===== src/rtl/multi_lock_if.sv =====
// multi_lock_if: lock-key controller signal bundle between keyboard decoder and the lock FSM.
interface multi_lock_if #(parameter int N_LOCK = 3);
  logic [N_LOCK-1:0] key_down;
  logic              shift_down;
  logic              clear;
  logic [N_LOCK-1:0] lock_state;
  logic [N_LOCK-1:0] lock_led;
  logic [N_LOCK-1:0] toggled;
  logic              upper_mode;
  modport master (output key_down, shift_down, clear,
                  input  lock_state, lock_led, toggled, upper_mode);
  modport slave  (input  key_down, shift_down, clear,
                  output lock_state, lock_led, toggled, upper_mode);
endinterface


===== src/rtl/multi_lock_fsm.sv =====
// multi_lock_fsm: N independent toggle locks with release debounce and Caps^Shift letter-case mode.
module multi_lock_fsm #(
  parameter int N_LOCK         = 3,
  parameter int DEBOUNCE       = 4,
  parameter int CAPS_IDX       = 0,
  parameter int LED_ACTIVE_LOW = 0
) (
  input logic        clk,
  input logic        rst_n,
  multi_lock_if.slave bus
);
  localparam int CW = $clog2(DEBOUNCE + 1);
  // Bit 1 of the encoding is the lock state, so lock_state comes straight off the register.
  typedef enum logic [1:0] {OFF = 2'b00, OFF_HELD = 2'b01, ON = 2'b10, ON_HELD = 2'b11} state_t;
  state_t            st_q [N_LOCK];
  state_t            st_d [N_LOCK];
  logic [CW-1:0]     cnt_q [N_LOCK];
  logic [CW-1:0]     cnt_d [N_LOCK];
  logic [N_LOCK-1:0] tog_d, tog_q, on_q, on_d;
  logic              up_q;
  always_comb begin
    for (int i = 0; i < N_LOCK; i++) begin
      st_d[i]  = st_q[i];
      cnt_d[i] = cnt_q[i];
      tog_d[i] = 1'b0;
      if (bus.clear) begin
        st_d[i]  = bus.key_down[i] ? OFF_HELD : OFF;
        cnt_d[i] = '0;
      end else if (st_q[i] == OFF || st_q[i] == ON) begin
        if (cnt_q[i] != '0)
          cnt_d[i] = bus.key_down[i] ? CW'(DEBOUNCE) : cnt_q[i] - CW'(1);
        else if (bus.key_down[i]) begin
          st_d[i]  = (st_q[i] == OFF) ? ON_HELD : OFF_HELD;
          tog_d[i] = 1'b1;
        end
      end else if (!bus.key_down[i]) begin
        st_d[i]  = (st_q[i] == OFF_HELD) ? OFF : ON;
        cnt_d[i] = CW'(DEBOUNCE);
      end
      on_d[i] = st_d[i][1];
      on_q[i] = st_q[i][1];
    end
  end
  always_ff @(posedge clk or negedge rst_n) begin
    if (!rst_n) begin
      for (int i = 0; i < N_LOCK; i++) begin
        st_q[i]  <= OFF;
        cnt_q[i] <= '0;
      end
      tog_q <= '0;
      up_q  <= 1'b0;
    end else begin
      for (int i = 0; i < N_LOCK; i++) begin
        st_q[i]  <= st_d[i];
        cnt_q[i] <= cnt_d[i];
      end
      tog_q <= tog_d;
      up_q  <= on_d[CAPS_IDX] ^ bus.shift_down;
    end
  end
  assign bus.lock_state = on_q;
  assign bus.lock_led   = on_q ^ {N_LOCK{LED_ACTIVE_LOW != 0}};
  assign bus.toggled    = tog_q;
  assign bus.upper_mode = up_q;
endmodule


===== src/flat_wrapper.sv =====
// flat-port wrapper written by rule: the top's interface ports become plain ports
module multi_lock_fsm_flat 
#(
  parameter int N_LOCK         = 3,
  parameter int DEBOUNCE       = 4,
  parameter int CAPS_IDX       = 0,
  parameter int LED_ACTIVE_LOW = 0
)
  (clk, rst_n, bus_key_down, bus_shift_down, bus_clear, bus_lock_state, bus_lock_led, bus_toggled, bus_upper_mode);
  multi_lock_if #(.N_LOCK(N_LOCK)) bus_i ();
  input logic clk;
  input logic rst_n;
  input wire logic [$bits(bus_i.key_down)-1:0] bus_key_down;
  input wire logic [$bits(bus_i.shift_down)-1:0] bus_shift_down;
  input wire logic [$bits(bus_i.clear)-1:0] bus_clear;
  output wire logic [$bits(bus_i.lock_state)-1:0] bus_lock_state;
  output wire logic [$bits(bus_i.lock_led)-1:0] bus_lock_led;
  output wire logic [$bits(bus_i.toggled)-1:0] bus_toggled;
  output wire logic [$bits(bus_i.upper_mode)-1:0] bus_upper_mode;
  assign bus_i.key_down = bus_key_down;
  assign bus_i.shift_down = bus_shift_down;
  assign bus_i.clear = bus_clear;
  assign bus_lock_state = bus_i.lock_state;
  assign bus_lock_led = bus_i.lock_led;
  assign bus_toggled = bus_i.toggled;
  assign bus_upper_mode = bus_i.upper_mode;
  multi_lock_fsm #(.N_LOCK(N_LOCK), .DEBOUNCE(DEBOUNCE), .CAPS_IDX(CAPS_IDX), .LED_ACTIVE_LOW(LED_ACTIVE_LOW)) u_core (.clk(clk), .rst_n(rst_n), .bus(bus_i));
endmodule

===== config.mk =====
export PLATFORM = asap7
export DESIGN_NAME = multi_lock_fsm_flat
export DESIGN_NICKNAME = d
export VERILOG_FILES = /design/src/rtl/multi_lock_if.sv /design/src/rtl/multi_lock_fsm.sv /design/src/flat_wrapper.sv
export SDC_FILE = /design/constraint.sdc
export NUM_CORES = 1
export LEC_CHECK = 0
export BUFFER_PORTS_ARGS = -buffer_cell BUFx2_ASAP7_75t_R
export CAP_MARGIN = 10
export CORE_MARGIN = 1
export CORE_UTILIZATION = 30
export CORNER = BC
export DETAILED_ROUTE_END_ITERATION = 8
export GPL_TIMING_DRIVEN = 0
export MAX_ROUTING_LAYER = M5
export PLACE_DENSITY = 0.49
export SETUP_SLACK_MARGIN = 2.0
export SLEW_MARGIN = 0
export SYNTH_ARGS = -nofsm -noshare
export SYNTH_HDL_FRONTEND = slang
export SYNTH_SLANG_ARGS = --single-unit

===== constraint.sdc =====
# times in ps, capacitances in fF
create_clock -name clk -period 160 [get_ports clk]
set_input_delay 24 -clock clk [delete_from_list [all_inputs] [get_ports clk]]
set_output_delay 24 -clock clk [all_outputs]
set_load 5 [all_outputs]

==> flow_summary_export.csv, run 1 <==
group,metric,value,unit
die,start_util,30.7,%
global_route,grt_max_degree,20,
synthesis,ys_seq_area_share,46.9,%
routing,dr.pass1.iters,2,
routing,drc,0,
power,ir_drop,3.28,mV
routing,routed_wl,243,um
finish,drive_gt1_share,33.8,%
global_route,grt_use_m3,7.91,%
sta,tns,0,ps
clock_network,cts_tree,"built",
outcome,outcome,"finished, final reports clean",
synthesis,ys_ff_latch,19,
finish,nets,159,
placed_design,dpl.cell_count,196,
clock_network,clock-sinks,19,
finish,layout_common_cells,"29 x BUFx2, 20 x INVx1, 19 x DFFASRHQNx1, 19 x TIEHIx1, 13 x OR3x1",
critical_path,crit_required,182,ps
routing,vias_per_cell,5.04,
power,pwr-share-comb,31.0,%
synthesis,syn_area_per_cell,0.137,um^2
placed_design,numPortBuffers,14,
finish,layout_commonest_cell,"BUFx2",
clock_network,cts_made_buffers,3,
finish,area_growth,25.0,%
routing,wire_per_inst,1.20,um
finish,num-fill-cells,267,
critical_path,critPathKind,"reg2reg",
clock_network,clk_latency,33,ps
hold_path,min_path_type,"in2async",
clock_network,cts-root-buf,"BUFx2",
sta,hold_violations,0,
sta,max_slew_margin,79.0,%
synthesis,synth_top_area_cell,"DFFASRHQNx1",
flow_run,maxCapViolCount,0,
sta,fin_crit_sh,95.7,%
critical_path,reg2reg_depth,4,
routing,wl_m3,125,um
clock_network,h-tree-depth,1,
global_route,grt_pass1_wl,432,um
global_route,grt-busiest-layer,"M2",
sta,setup_viol,0,
global_route,overflow,0,
sta,final_max_slew_viol_count,0,
power,power_density,17300,nW/um^2
sta,worstMarginPinSlew,67.1,ps
power,pwr-share-seq,42.5,%
clock_network,clk_pin_slew,24,ps
synthesis,synthCells,112,
power,p_int,0.000212,W
sta,max_freq,6530,MHz
die,io_pins,17,
critical_path,cp-start-kind,"flip-flop",
sta,finalWorstPathRequiredPeriod,153,ps
power,p_leak,9.03,nW
finish,antenna_cells,0,
routing,dr_wl_m4,8,um
placed_design,gp_congestion,0.509,
power,switchingPower,0.000121,W
critical_path,crit_path_end_kind,"flip-flop",
synthesis,synth_top_area_share,46.9,%
synthesis,ys_warn_count,1,
routing,final_antenna_net_count,0,
placed_design,dpl.hpwl,185,um
routing,wl_m2,98,um
clock_network,clk_path_buf_depth,2,
critical_path,critPathMaxFanout,6,
routing,drt_iter0_drc,10,
global_route,grt_pass1_vias,994,
synthesis,netlist_area,15.4,um^2
synthesis,synthTopCellsByArea,"DFFASRHQNx1 47%, OR3x1 7.4%, INVx1 5.7%",
power,clkPwrFrac,26.5,%
die,dieArea,83.9,um^2
die,die_w,9.16,um
die,core,50.0,um^2
global_route,grt_use_m2,8.39,%
power,swShare,36.3,%
sta,clock_skew,2.74,ps
routing,dr_total_vias,1024,
critical_path,critical_path_arrival,176,ps
die,rows,26,
global_route,m4_usage,1.01,%
die,chipHeight,9.16,um
synthesis,synth_cell_types,23,
sta,rsz0062_at_grt,"no",
global_route,grtUsageTotal,5.13,%
finish,stdcell_count,203,
[power groups by stage]
stage | registers (W) | logic (W) | clock network, W
floorplan | 0.000144 | 0.0000799 | 0
global placement | 0.000145 | 0.0000999 | 0
detailed placement | 0.000146 | 0.000101 | 0
CTS | 0.000142 | 0.000102 | 0.0000913
global route | 0.000142 | 0.000108 | 0.0000964
finish | 0.000141 | 0.000103 | 0.0000882
[cell families (layout without fill, tap and decap cells)]
| family | Yosys count | count (layout) | share of synthesized area, % |
|---|---|---|---|
| buffers and inverters | 29 | 50 | 9.96 |
| XOR/XNOR | 4 | 4 | 4.36 |
| AND/OR/NAND/NOR | 45 | 45 | 28.1 |
| other | 1 | 19 | 0.285 |
| AO/OA/AOI/OAI | 14 | 14 | 10.4 |
| flip-flops | 19 | 19 | 46.9 |
[final cells by class]
type | instances | area (um^2) | share of cell area (%)
Tap cell | 52 | 1.52 | 7.89
Tie cell | 19 | 0.831 | 4.32
Inverter | 20 | 0.875 | 4.55
Clock buffer | 4 | 0.292 | 1.52
Buffer | 9 | 0.656 | 3.41
Sequential cell | 19 | 7.20 | 37.5
Multi-Input combinational cell | 63 | 6.59 | 34.3
Timing Repair Buffer | 17 | 1.25 | 6.53
[per-layer routing]
metal / up-vias / part of all wire (%)
M7: - / 0
M6: 0 / 0
M5: 0 / 4.1
M4: 11 / 3.3
M3: 33 / 51
M2: 571 / 40
M1: 409 / -
[flip-flops by register name, summed over array words and instances, names as in the netlist]
signal and cells:
u_core.bus.lock_led 3, u_core.bus.toggled 3, u_core.bus.upper_mode 1, u_core.cnt_q 9
u_core.st_q 3
[worst max-delay path, cell delays in order, from the launching register on]
cell and delay (ps):
DFFASRHQNx1 60, AND5x2 34, XNOR2x1 17, AND2x4 16
XOR2x1 14
[cells in the mapped netlist]
cell	instances
AND2x2	9
AND2x4	1
AND3x1	6
AND4x1	2
AND5x2	1
AO21x1	1
AOI211x1	1
AOI21x1	7
BUFx2	9
DFFASRHQNx1	19
INVx1	20
NAND2x1	2
NOR2x1	5
OA211x2	1
OA21x2	4
OR2x2	2
OR3x1	13
OR3x4	1
OR4x1	3
TIEHIx1	1
XNOR2x1	1
XNOR2x2	2
XOR2x1	1
[final timing paths]
| check | startpoint | endpoint | slack, ps |
|---|---|---|---|
| min in group clk | bus_shift_down | u_core.bus.upper_mode$_DFF_PN0_ | 7 |
| min reg2reg | u_core.cnt_q[4]$_DFFE_PN0P_ | u_core.cnt_q[4]$_DFFE_PN0P_ | 56 |
| max reg2reg | u_core.cnt_q[6]$_DFFE_PN0P_ | u_core.bus.upper_mode$_DFF_PN0_ | 7 |
| max in group asynchronous | rst_n | u_core.cnt_q[8]$_DFFE_PN0P_ | 137 |
| min | rst_n | u_core.bus.lock_led[2]$_DFFE_PN0P_ | 4 |
| max | u_core.cnt_q[6]$_DFFE_PN0P_ | u_core.bus.upper_mode$_DFF_PN0_ | 7 |
[stage by stage]
stage,hold WS (ps),setup WS [ps],utilization [%],power (W),area [um^2]
4_1_cts,5.95,5.17,38.2,0.000335,19.1
6_report,4.30,6.95,38.4,0.000332,19.2
3_3_place_gp,33.0,9.29,37.4,0.000245,18.7
5_1_grt,4.95,3.29,38.4,0.000347,19.2
2_1_floorplan,7.10,11.8,-,0.000224,16.2
3_5_place_dp,33.5,7.64,37.4,0.000246,18.7
[repair_timing]
action                     4_1_cts  5_1_grt
hold endpoints to repair        20        0
setup endpoints to repair        0        2
setup buffers                    0        1
gates resized for setup          0        0
hold buffers                     2        0
No activity file was read; power rests on OpenSTA's default activity.
==> inputs of run 2 (changes only) <==
--- a/config.mk
+++ b/config.mk
@@ -8,3 +8,3 @@
 export BUFFER_PORTS_ARGS = -buffer_cell BUFx2_ASAP7_75t_R
-export CAP_MARGIN = 10
+export CAP_MARGIN = 25
 export CORE_MARGIN = 1
==> constraint.sdc (replaced) <==
# times in ps, capacitances in fF
create_clock -name clk -period 160 [get_ports clk]
set_input_delay 32 -clock clk [delete_from_list [all_inputs] [get_ports clk]]
set_output_delay 32 -clock clk [all_outputs]
set_load 5 [all_outputs]
==> flow_summary_export.csv, run 2 (synthesis results as in run 1) <==
group,metric,value,unit
global_route,grt_max_degree,20,
hold_path,min_path_type,"in2async",
power,switchingPower,0.000121,W
finish,area_growth,25.8,%
routing,drt_iter0_drc,9,
routing,dr.pass1.iters,2,
power,p_leak,9.34,nW
sta,final_max_slew_viol_count,0,
sta,clock_skew,2.69,ps
critical_path,crit_path_end_kind,"flip-flop",
sta,max_freq,6540,MHz
clock_network,cts_hold_buf,0,
sta,finalWorstPathRequiredPeriod,153,ps
critical_path,rr_endpoint,"u_core.bus.upper_mode$_DFF_PN0_",
critical_path,r2r-start,"u_core.cnt_q[6]$_DFFE_PN0P_",
finish,layout_common_cells,"21 x BUFx2, 20 x INVx1, 19 x DFFASRHQNx1, 19 x TIEHIx1, 13 x OR3x1",
die,core,50.0,um^2
finish,drive_gt1_share,33.8,%
sta,setup_viol,0,
placed_design,numPortBuffers,14,
critical_path,cp_slowest_cell,"DFFASRHQNx1",
routing,wire_per_inst,1.20,um
placed_design,dpl.hpwl,185,um
die,dieArea,83.9,um^2
critical_path,critical_path_arrival,176,ps
sta,whs,0.869,ps
critical_path,worstPathCellList,"AND5x2, XNOR2x1, AND2x4, XOR2x1",
clock_network,h-tree-depth,1,
die,start_util,30.7,%
finish,regMostFlops,"u_core.cnt_q",
routing,vias_per_cell,5.00,
clock_network,cts-root-buf,"BUFx2",
die,chipHeight,9.16,um
critical_path,cpLargestDelayFamily,"flip-flops",
clock_network,cts_made_buffers,3,
placed_design,gp_congestion,0.509,
clock_network,clock-sinks,19,
finish,nets,159,
routing,drc,0,
finish,largest_reg_flops,9,
finish,antenna_cells,0,
critical_path,crit_required,183,ps
clock_network,clk_pin_slew,24,ps
routing,final_antenna_net_count,0,
critical_path,cp-start-kind,"flip-flop",
sta,max_slew_margin,79.0,%
power,pwr-share-seq,41.7,%
die,io_pins,17,
sta,worstMarginPinSlew,67.0,ps
sta,tns,0,ps
global_route,grtUsageTotal,5.14,%
critical_path,critPathMaxFanout,6,
finish,layout_commonest_cell,"BUFx2",
critical_path,path_buf_inv,0,
global_route,overflow,0,
power,ir_drop,3.30,mV
die,die_w,9.16,um
outcome,outcome,"finished, final reports clean",
critical_path,critPathMaxStageDelay,60,ps
critical_path,critPathKind,"reg2reg",
critical_path,reg2reg_setup_slack,7,ps
finish,num-fill-cells,265,
sta,hold_violations,0,
global_route,grt_pass1_wl,432,um
power,power_density,17400,nW/um^2
global_route,grt_pass1_vias,1003,
die,rows,26,
power,swShare,36.0,%
sta,fin_crit_sh,95.6,%
power,pwr-share-comb,32.1,%
sta,rsz0062_at_grt,"no",
power,clkPwrFrac,26.2,%
clock_network,cts_tree,"built",
critical_path,reg2reg_depth,4,
clock_network,clk_path_buf_depth,2,
flow_run,maxCapViolCount,0,
clock_network,clk_latency,33,ps
routing,routed_wl,243,um
power,p_int,0.000216,W
routing,dr_total_vias,1016,
[run 2: cell types whose count changed in the layout (fill, tap and decap cells not counted)]
cell / previous run / this run
BUFx2: 29 / 21
BUFx3: 1 / 9
[run 2: repair_timing]
action | 4_1_cts | 5_1_grt
cloned | 0 | 0
setup endpoints to repair | 6 | 6
pin swaps | 0 | 0
setup buffers | 3 | 0
gates resized for setup | 0 | 6
endpoints found under the hold margin | 0 | 0
[run 2: stage by stage]
stage | power [W] | area, um^2 | util (%) | instances | setup WS [ps]
2_1_floorplan | 0.000224 | 16.2 | - | 130 | 11.8
3_3_place_gp | 0.000245 | 18.7 | 37.4 | 196 | 9.29
3_5_place_dp | 0.000246 | 18.7 | 37.4 | 196 | 7.64
4_1_cts | 0.000339 | 19.2 | 38.5 | 203 | 3.84
5_1_grt | 0.000351 | 19.3 | 38.6 | 203 | 2.10
6_report | 0.000337 | 19.3 | 38.6 | 203 | 6.98
[run 2: final cells by class]
type                            instances  area [um^2]  share of cell area (%)
Buffer                                  9        0.656                    3.39
Clock buffer                            4        0.292                    1.51
Inverter                               20        0.875                    4.52
Multi-Input combinational cell         63         6.59                    34.1
Sequential cell                        19         7.20                    37.3
Tap cell                               52         1.52                    7.84
Tie cell                               19        0.831                    4.30
Timing Repair Buffer                   17         1.37                    7.09
[run 2: worst reg2reg max path, stage by stage (launching register included)]
cell and delay, ps:
DFFASRHQNx1 60, AND5x2 35, XNOR2x1 17, AND2x4 16
XOR2x1 15
[run 2: metal layers]
layer,GRT usage (%),wire length (um),up-vias
M7,-,0,-
M6,-,0,0
M3,7.91,127,29
M5,1.90,10,0
M4,1.01,7,11
M1,-,-,409
M2,8.44,98,567
[run 2: worst max path at each step]
stage	cells past startpoint	slack, ps	startpoint	end
5_1_grt	3	2	u_core.bus.lock_led[0]$_DFF_PN0_	bus_lock_state[0]
2_1_floorplan	4	12	u_core.cnt_q[6]$_DFFE_PN0P_	u_core.bus.upper_mode$_DFF_PN0_
3_3_place_gp	4	9	u_core.cnt_q[6]$_DFFE_PN0P_	u_core.bus.upper_mode$_DFF_PN0_
3_5_place_dp	4	8	u_core.cnt_q[6]$_DFFE_PN0P_	u_core.bus.upper_mode$_DFF_PN0_
6_report	4	7	u_core.cnt_q[6]$_DFFE_PN0P_	u_core.bus.upper_mode$_DFF_PN0_
4_1_cts	3	4	u_core.bus.lock_led[0]$_DFF_PN0_	bus_lock_state[0]
[run 2: power groups by stage]
| stage | combinational, W | clock (W) | sequential (W) |
|---|---|---|---|
| 2_1_floorplan | 0.0000799 | 0 | 0.000144 |
| 3_3_place_gp | 0.0000999 | 0 | 0.000145 |
| 3_5_place_dp | 0.000101 | 0 | 0.000146 |
| 4_1_cts | 0.000106 | 0.0000913 | 0.000141 |
| 5_1_grt | 0.000113 | 0.0000964 | 0.000142 |
| 6_report | 0.000108 | 0.0000884 | 0.000141 |
==> inputs of run 3 (changes only) <==
--- a/config.mk
+++ b/config.mk
@@ -9,2 +9,3 @@
 export CAP_MARGIN = 25
+export CORE_ASPECT_RATIO = 1.25
 export CORE_MARGIN = 1
==> constraint.sdc (replaced) <==
# times in ps, capacitances in fF
create_clock -name clk -period 160 [get_ports clk]
set_input_delay 16 -clock clk [delete_from_list [all_inputs] [get_ports clk]]
set_output_delay 16 -clock clk [all_outputs]
set_load 5 [all_outputs]
==> flow_summary_export.csv, run 3 (synthesis results as in run 1) <==
group,metric,value,unit
power,p_int,0.000247,W
critical_path,crit_required,184,ps
global_route,grt_pass1_wl,393,um
die,core,49.9,um^2
power,swShare,33.0,%
placed_design,gp_congestion,0.497,
clock_network,clock-sinks,19,
finish,layout_common_cells,"33 x BUFx2, 20 x INVx1, 19 x DFFASRHQNx1, 19 x TIEHIx1, 13 x OR3x1",
finish,antenna_cells,0,
critical_path,crit_path_end_kind,"flip-flop",
routing,dr_total_vias,1005,
flow_run,maxCapViolCount,0,
finish,area_growth,29.0,%
clock_network,clk_latency,34,ps
placed_design,dpl.hpwl,174,um
finish,regMostFlops,"u_core.cnt_q",
finish,layout_commonest_cell,"BUFx2",
power,power_density,18600,nW/um^2
sta,max_slew_margin,85.7,%
clock_network,cts_setup_buffers,0,
clock_network,cts_made_buffers,3,
routing,final_antenna_net_count,0,
routing,vias_per_cell,4.72,
placed_design,numPortBuffers,14,
routing,wl_m3,111,um
power,total_power,0.000368,W
sta,fin_crit_sh,95.5,%
sta,clock_skew,3.08,ps
clock_network,clk_pin_slew,25,ps
clock_network,cts-root-buf,"BUFx2",
finish,drive_gt1_share,35.5,%
power,clkPwrFrac,33.5,%
hold_path,min_path_type,"in2reg",
sta,finalWorstPathRequiredPeriod,153,ps
die,die_w,8.40,um
sta,max_freq,6540,MHz
critical_path,critPathMaxStageDelay,61,ps
routing,dr.pass1.iters,3,
power,ir_drop,4.97,mV
global_route,overflow,0,
clock_network,h-tree-depth,1,
sta,hold_violations,0,
power,pwr-share-comb,28.1,%
sta,rsz0062_at_grt,"no",
finish,nets,163,
sta,final_max_slew_viol_count,0,
critical_path,critPathMaxFanout,6,
die,start_util,30.8,%
finish,regArea,7.20,um^2
sta,tns,0,ps
clock_network,cts_tree,"built",
routing,wire_per_inst,1.07,um
critical_path,cp-start-kind,"flip-flop",
critical_path,reg2reg_depth,4,
critical_path,worstPathCellList,"AND5x2, XNOR2x1, AND2x4, XOR2x1",
routing,drt_iter0_drc,22,
routing,dr_wl_m4,18,um
global_route,grt_pass1_vias,964,
routing,routed_wl,228,um
finish,final_util,39.7,%
power,switchingPower,0.000122,W
outcome,outcome,"finished, final reports clean",
finish,multi_input_area,6.59,um^2
routing,wl_m2,91,um
global_route,grtUsageTotal,4.80,%
power,p_leak,9.31,nW
sta,worstMarginPinSlew,45.6,ps
global_route,grt_max_degree,12,
die,dieArea,84.0,um^2
critical_path,cp_slowest_cell,"DFFASRHQNx1",
sta,setup_viol,0,
clock_network,clk_path_buf_depth,2,
die,rows,29,
finish,design_area,19.8,um^2
placed_design,dpl_cell_area,18.9,um^2
routing,drc,0,
critical_path,critPathKind,"reg2reg",
finish,num-fill-cells,266,
critical_path,critical_path_arrival,177,ps
finish,largest_reg_flops,9,
die,chipHeight,10.0,um
hold_path,min_path_cells,3,
die,io_pins,17,
power,pwr-share-seq,38.4,%
run 3: changes by cell type in the layout (fill, tap and decap cells not counted):
cell / change
BUFx2: +12
BUFx12: +1
BUFx3: -9
run 3: routing by layer:
layer  vias up  GRT usage [%]  share of wire, %
M7           -              -                 0
M1         418              -                 -
M5           0           1.69               2.6
M4           6           1.32               7.9
M2         549           7.50                40
M6           0              -                 0
M3          32           7.47                49
run 3: what timing repair did:
action                     CTS  global route
hold endpoints to repair    22             0
hold buffers                 7             0
setup endpoints to repair    0             1
resized for setup            0             0
run 3: path summary, 6_finish.rpt:
path	slack, ps	startpoint	endpoint
worst max register to register	7	u_core.cnt_q[6]$_DFFE_PN0P_	u_core.bus.upper_mode$_DFF_PN0_
worst min register to register	53	u_core.bus.lock_led[0]$_DFF_PN0_	u_core.bus.lock_led[0]$_DFF_PN0_
max in group asynchronous	118	rst_n	u_core.bus.lock_led[0]$_DFF_PN0_
min in group asynchronous	2	rst_n	u_core.cnt_q[7]$_DFFE_PN0P_
worst max-delay path	7	u_core.cnt_q[6]$_DFFE_PN0P_	u_core.bus.upper_mode$_DFF_PN0_
worst min-delay path	1	bus_key_down[0]	u_core.cnt_q[6]$_DFFE_PN0P_
run 3: final cells by class:
cell class / instances / area share (%)
plain buffers: 9 / 3.31
repair buffers: 21 / 7.72
flip-flops and latches: 19 / 36.3
multi-input cells: 63 / 33.2
tie cells: 19 / 4.19
clock buffers: 4 / 2.28
well taps: 58 / 8.53
inverters: 20 / 4.41
run 3: stage by stage:
stage / setup WS, ps / hold slack [ps] / cells
global route: 3.88 / 0.184 / 213
floorplan: 11.8 / -0.903 / 130
finish: 7.16 / 1.32 / 213
CTS: 5.40 / 0.243 / 213
detailed placement: 7.57 / 25.2 / 202
global placement: 9.32 / 25.0 / 202
run 3: power groups by stage:
| stage | logic, W | clock network, W | registers [W] |
|---|---|---|---|
| after global placement | 0.0000996 | 0 | 0.000145 |
| after global routing | 0.000108 | 0.000131 | 0.000143 |
| after CTS | 0.000104 | 0.000127 | 0.000142 |
| after detailed placement | 0.000100 | 0 | 0.000146 |
| after floorplan | 0.0000799 | 0 | 0.000144 |
| final | 0.000104 | 0.000123 | 0.000142 |
run 3: critical path, delay by kind of cell, from the launching register on:
family           cells  cell delay [ps]
flip-flops           1               61
AND/OR/NAND/NOR      2               49
XOR/XNOR             2               31
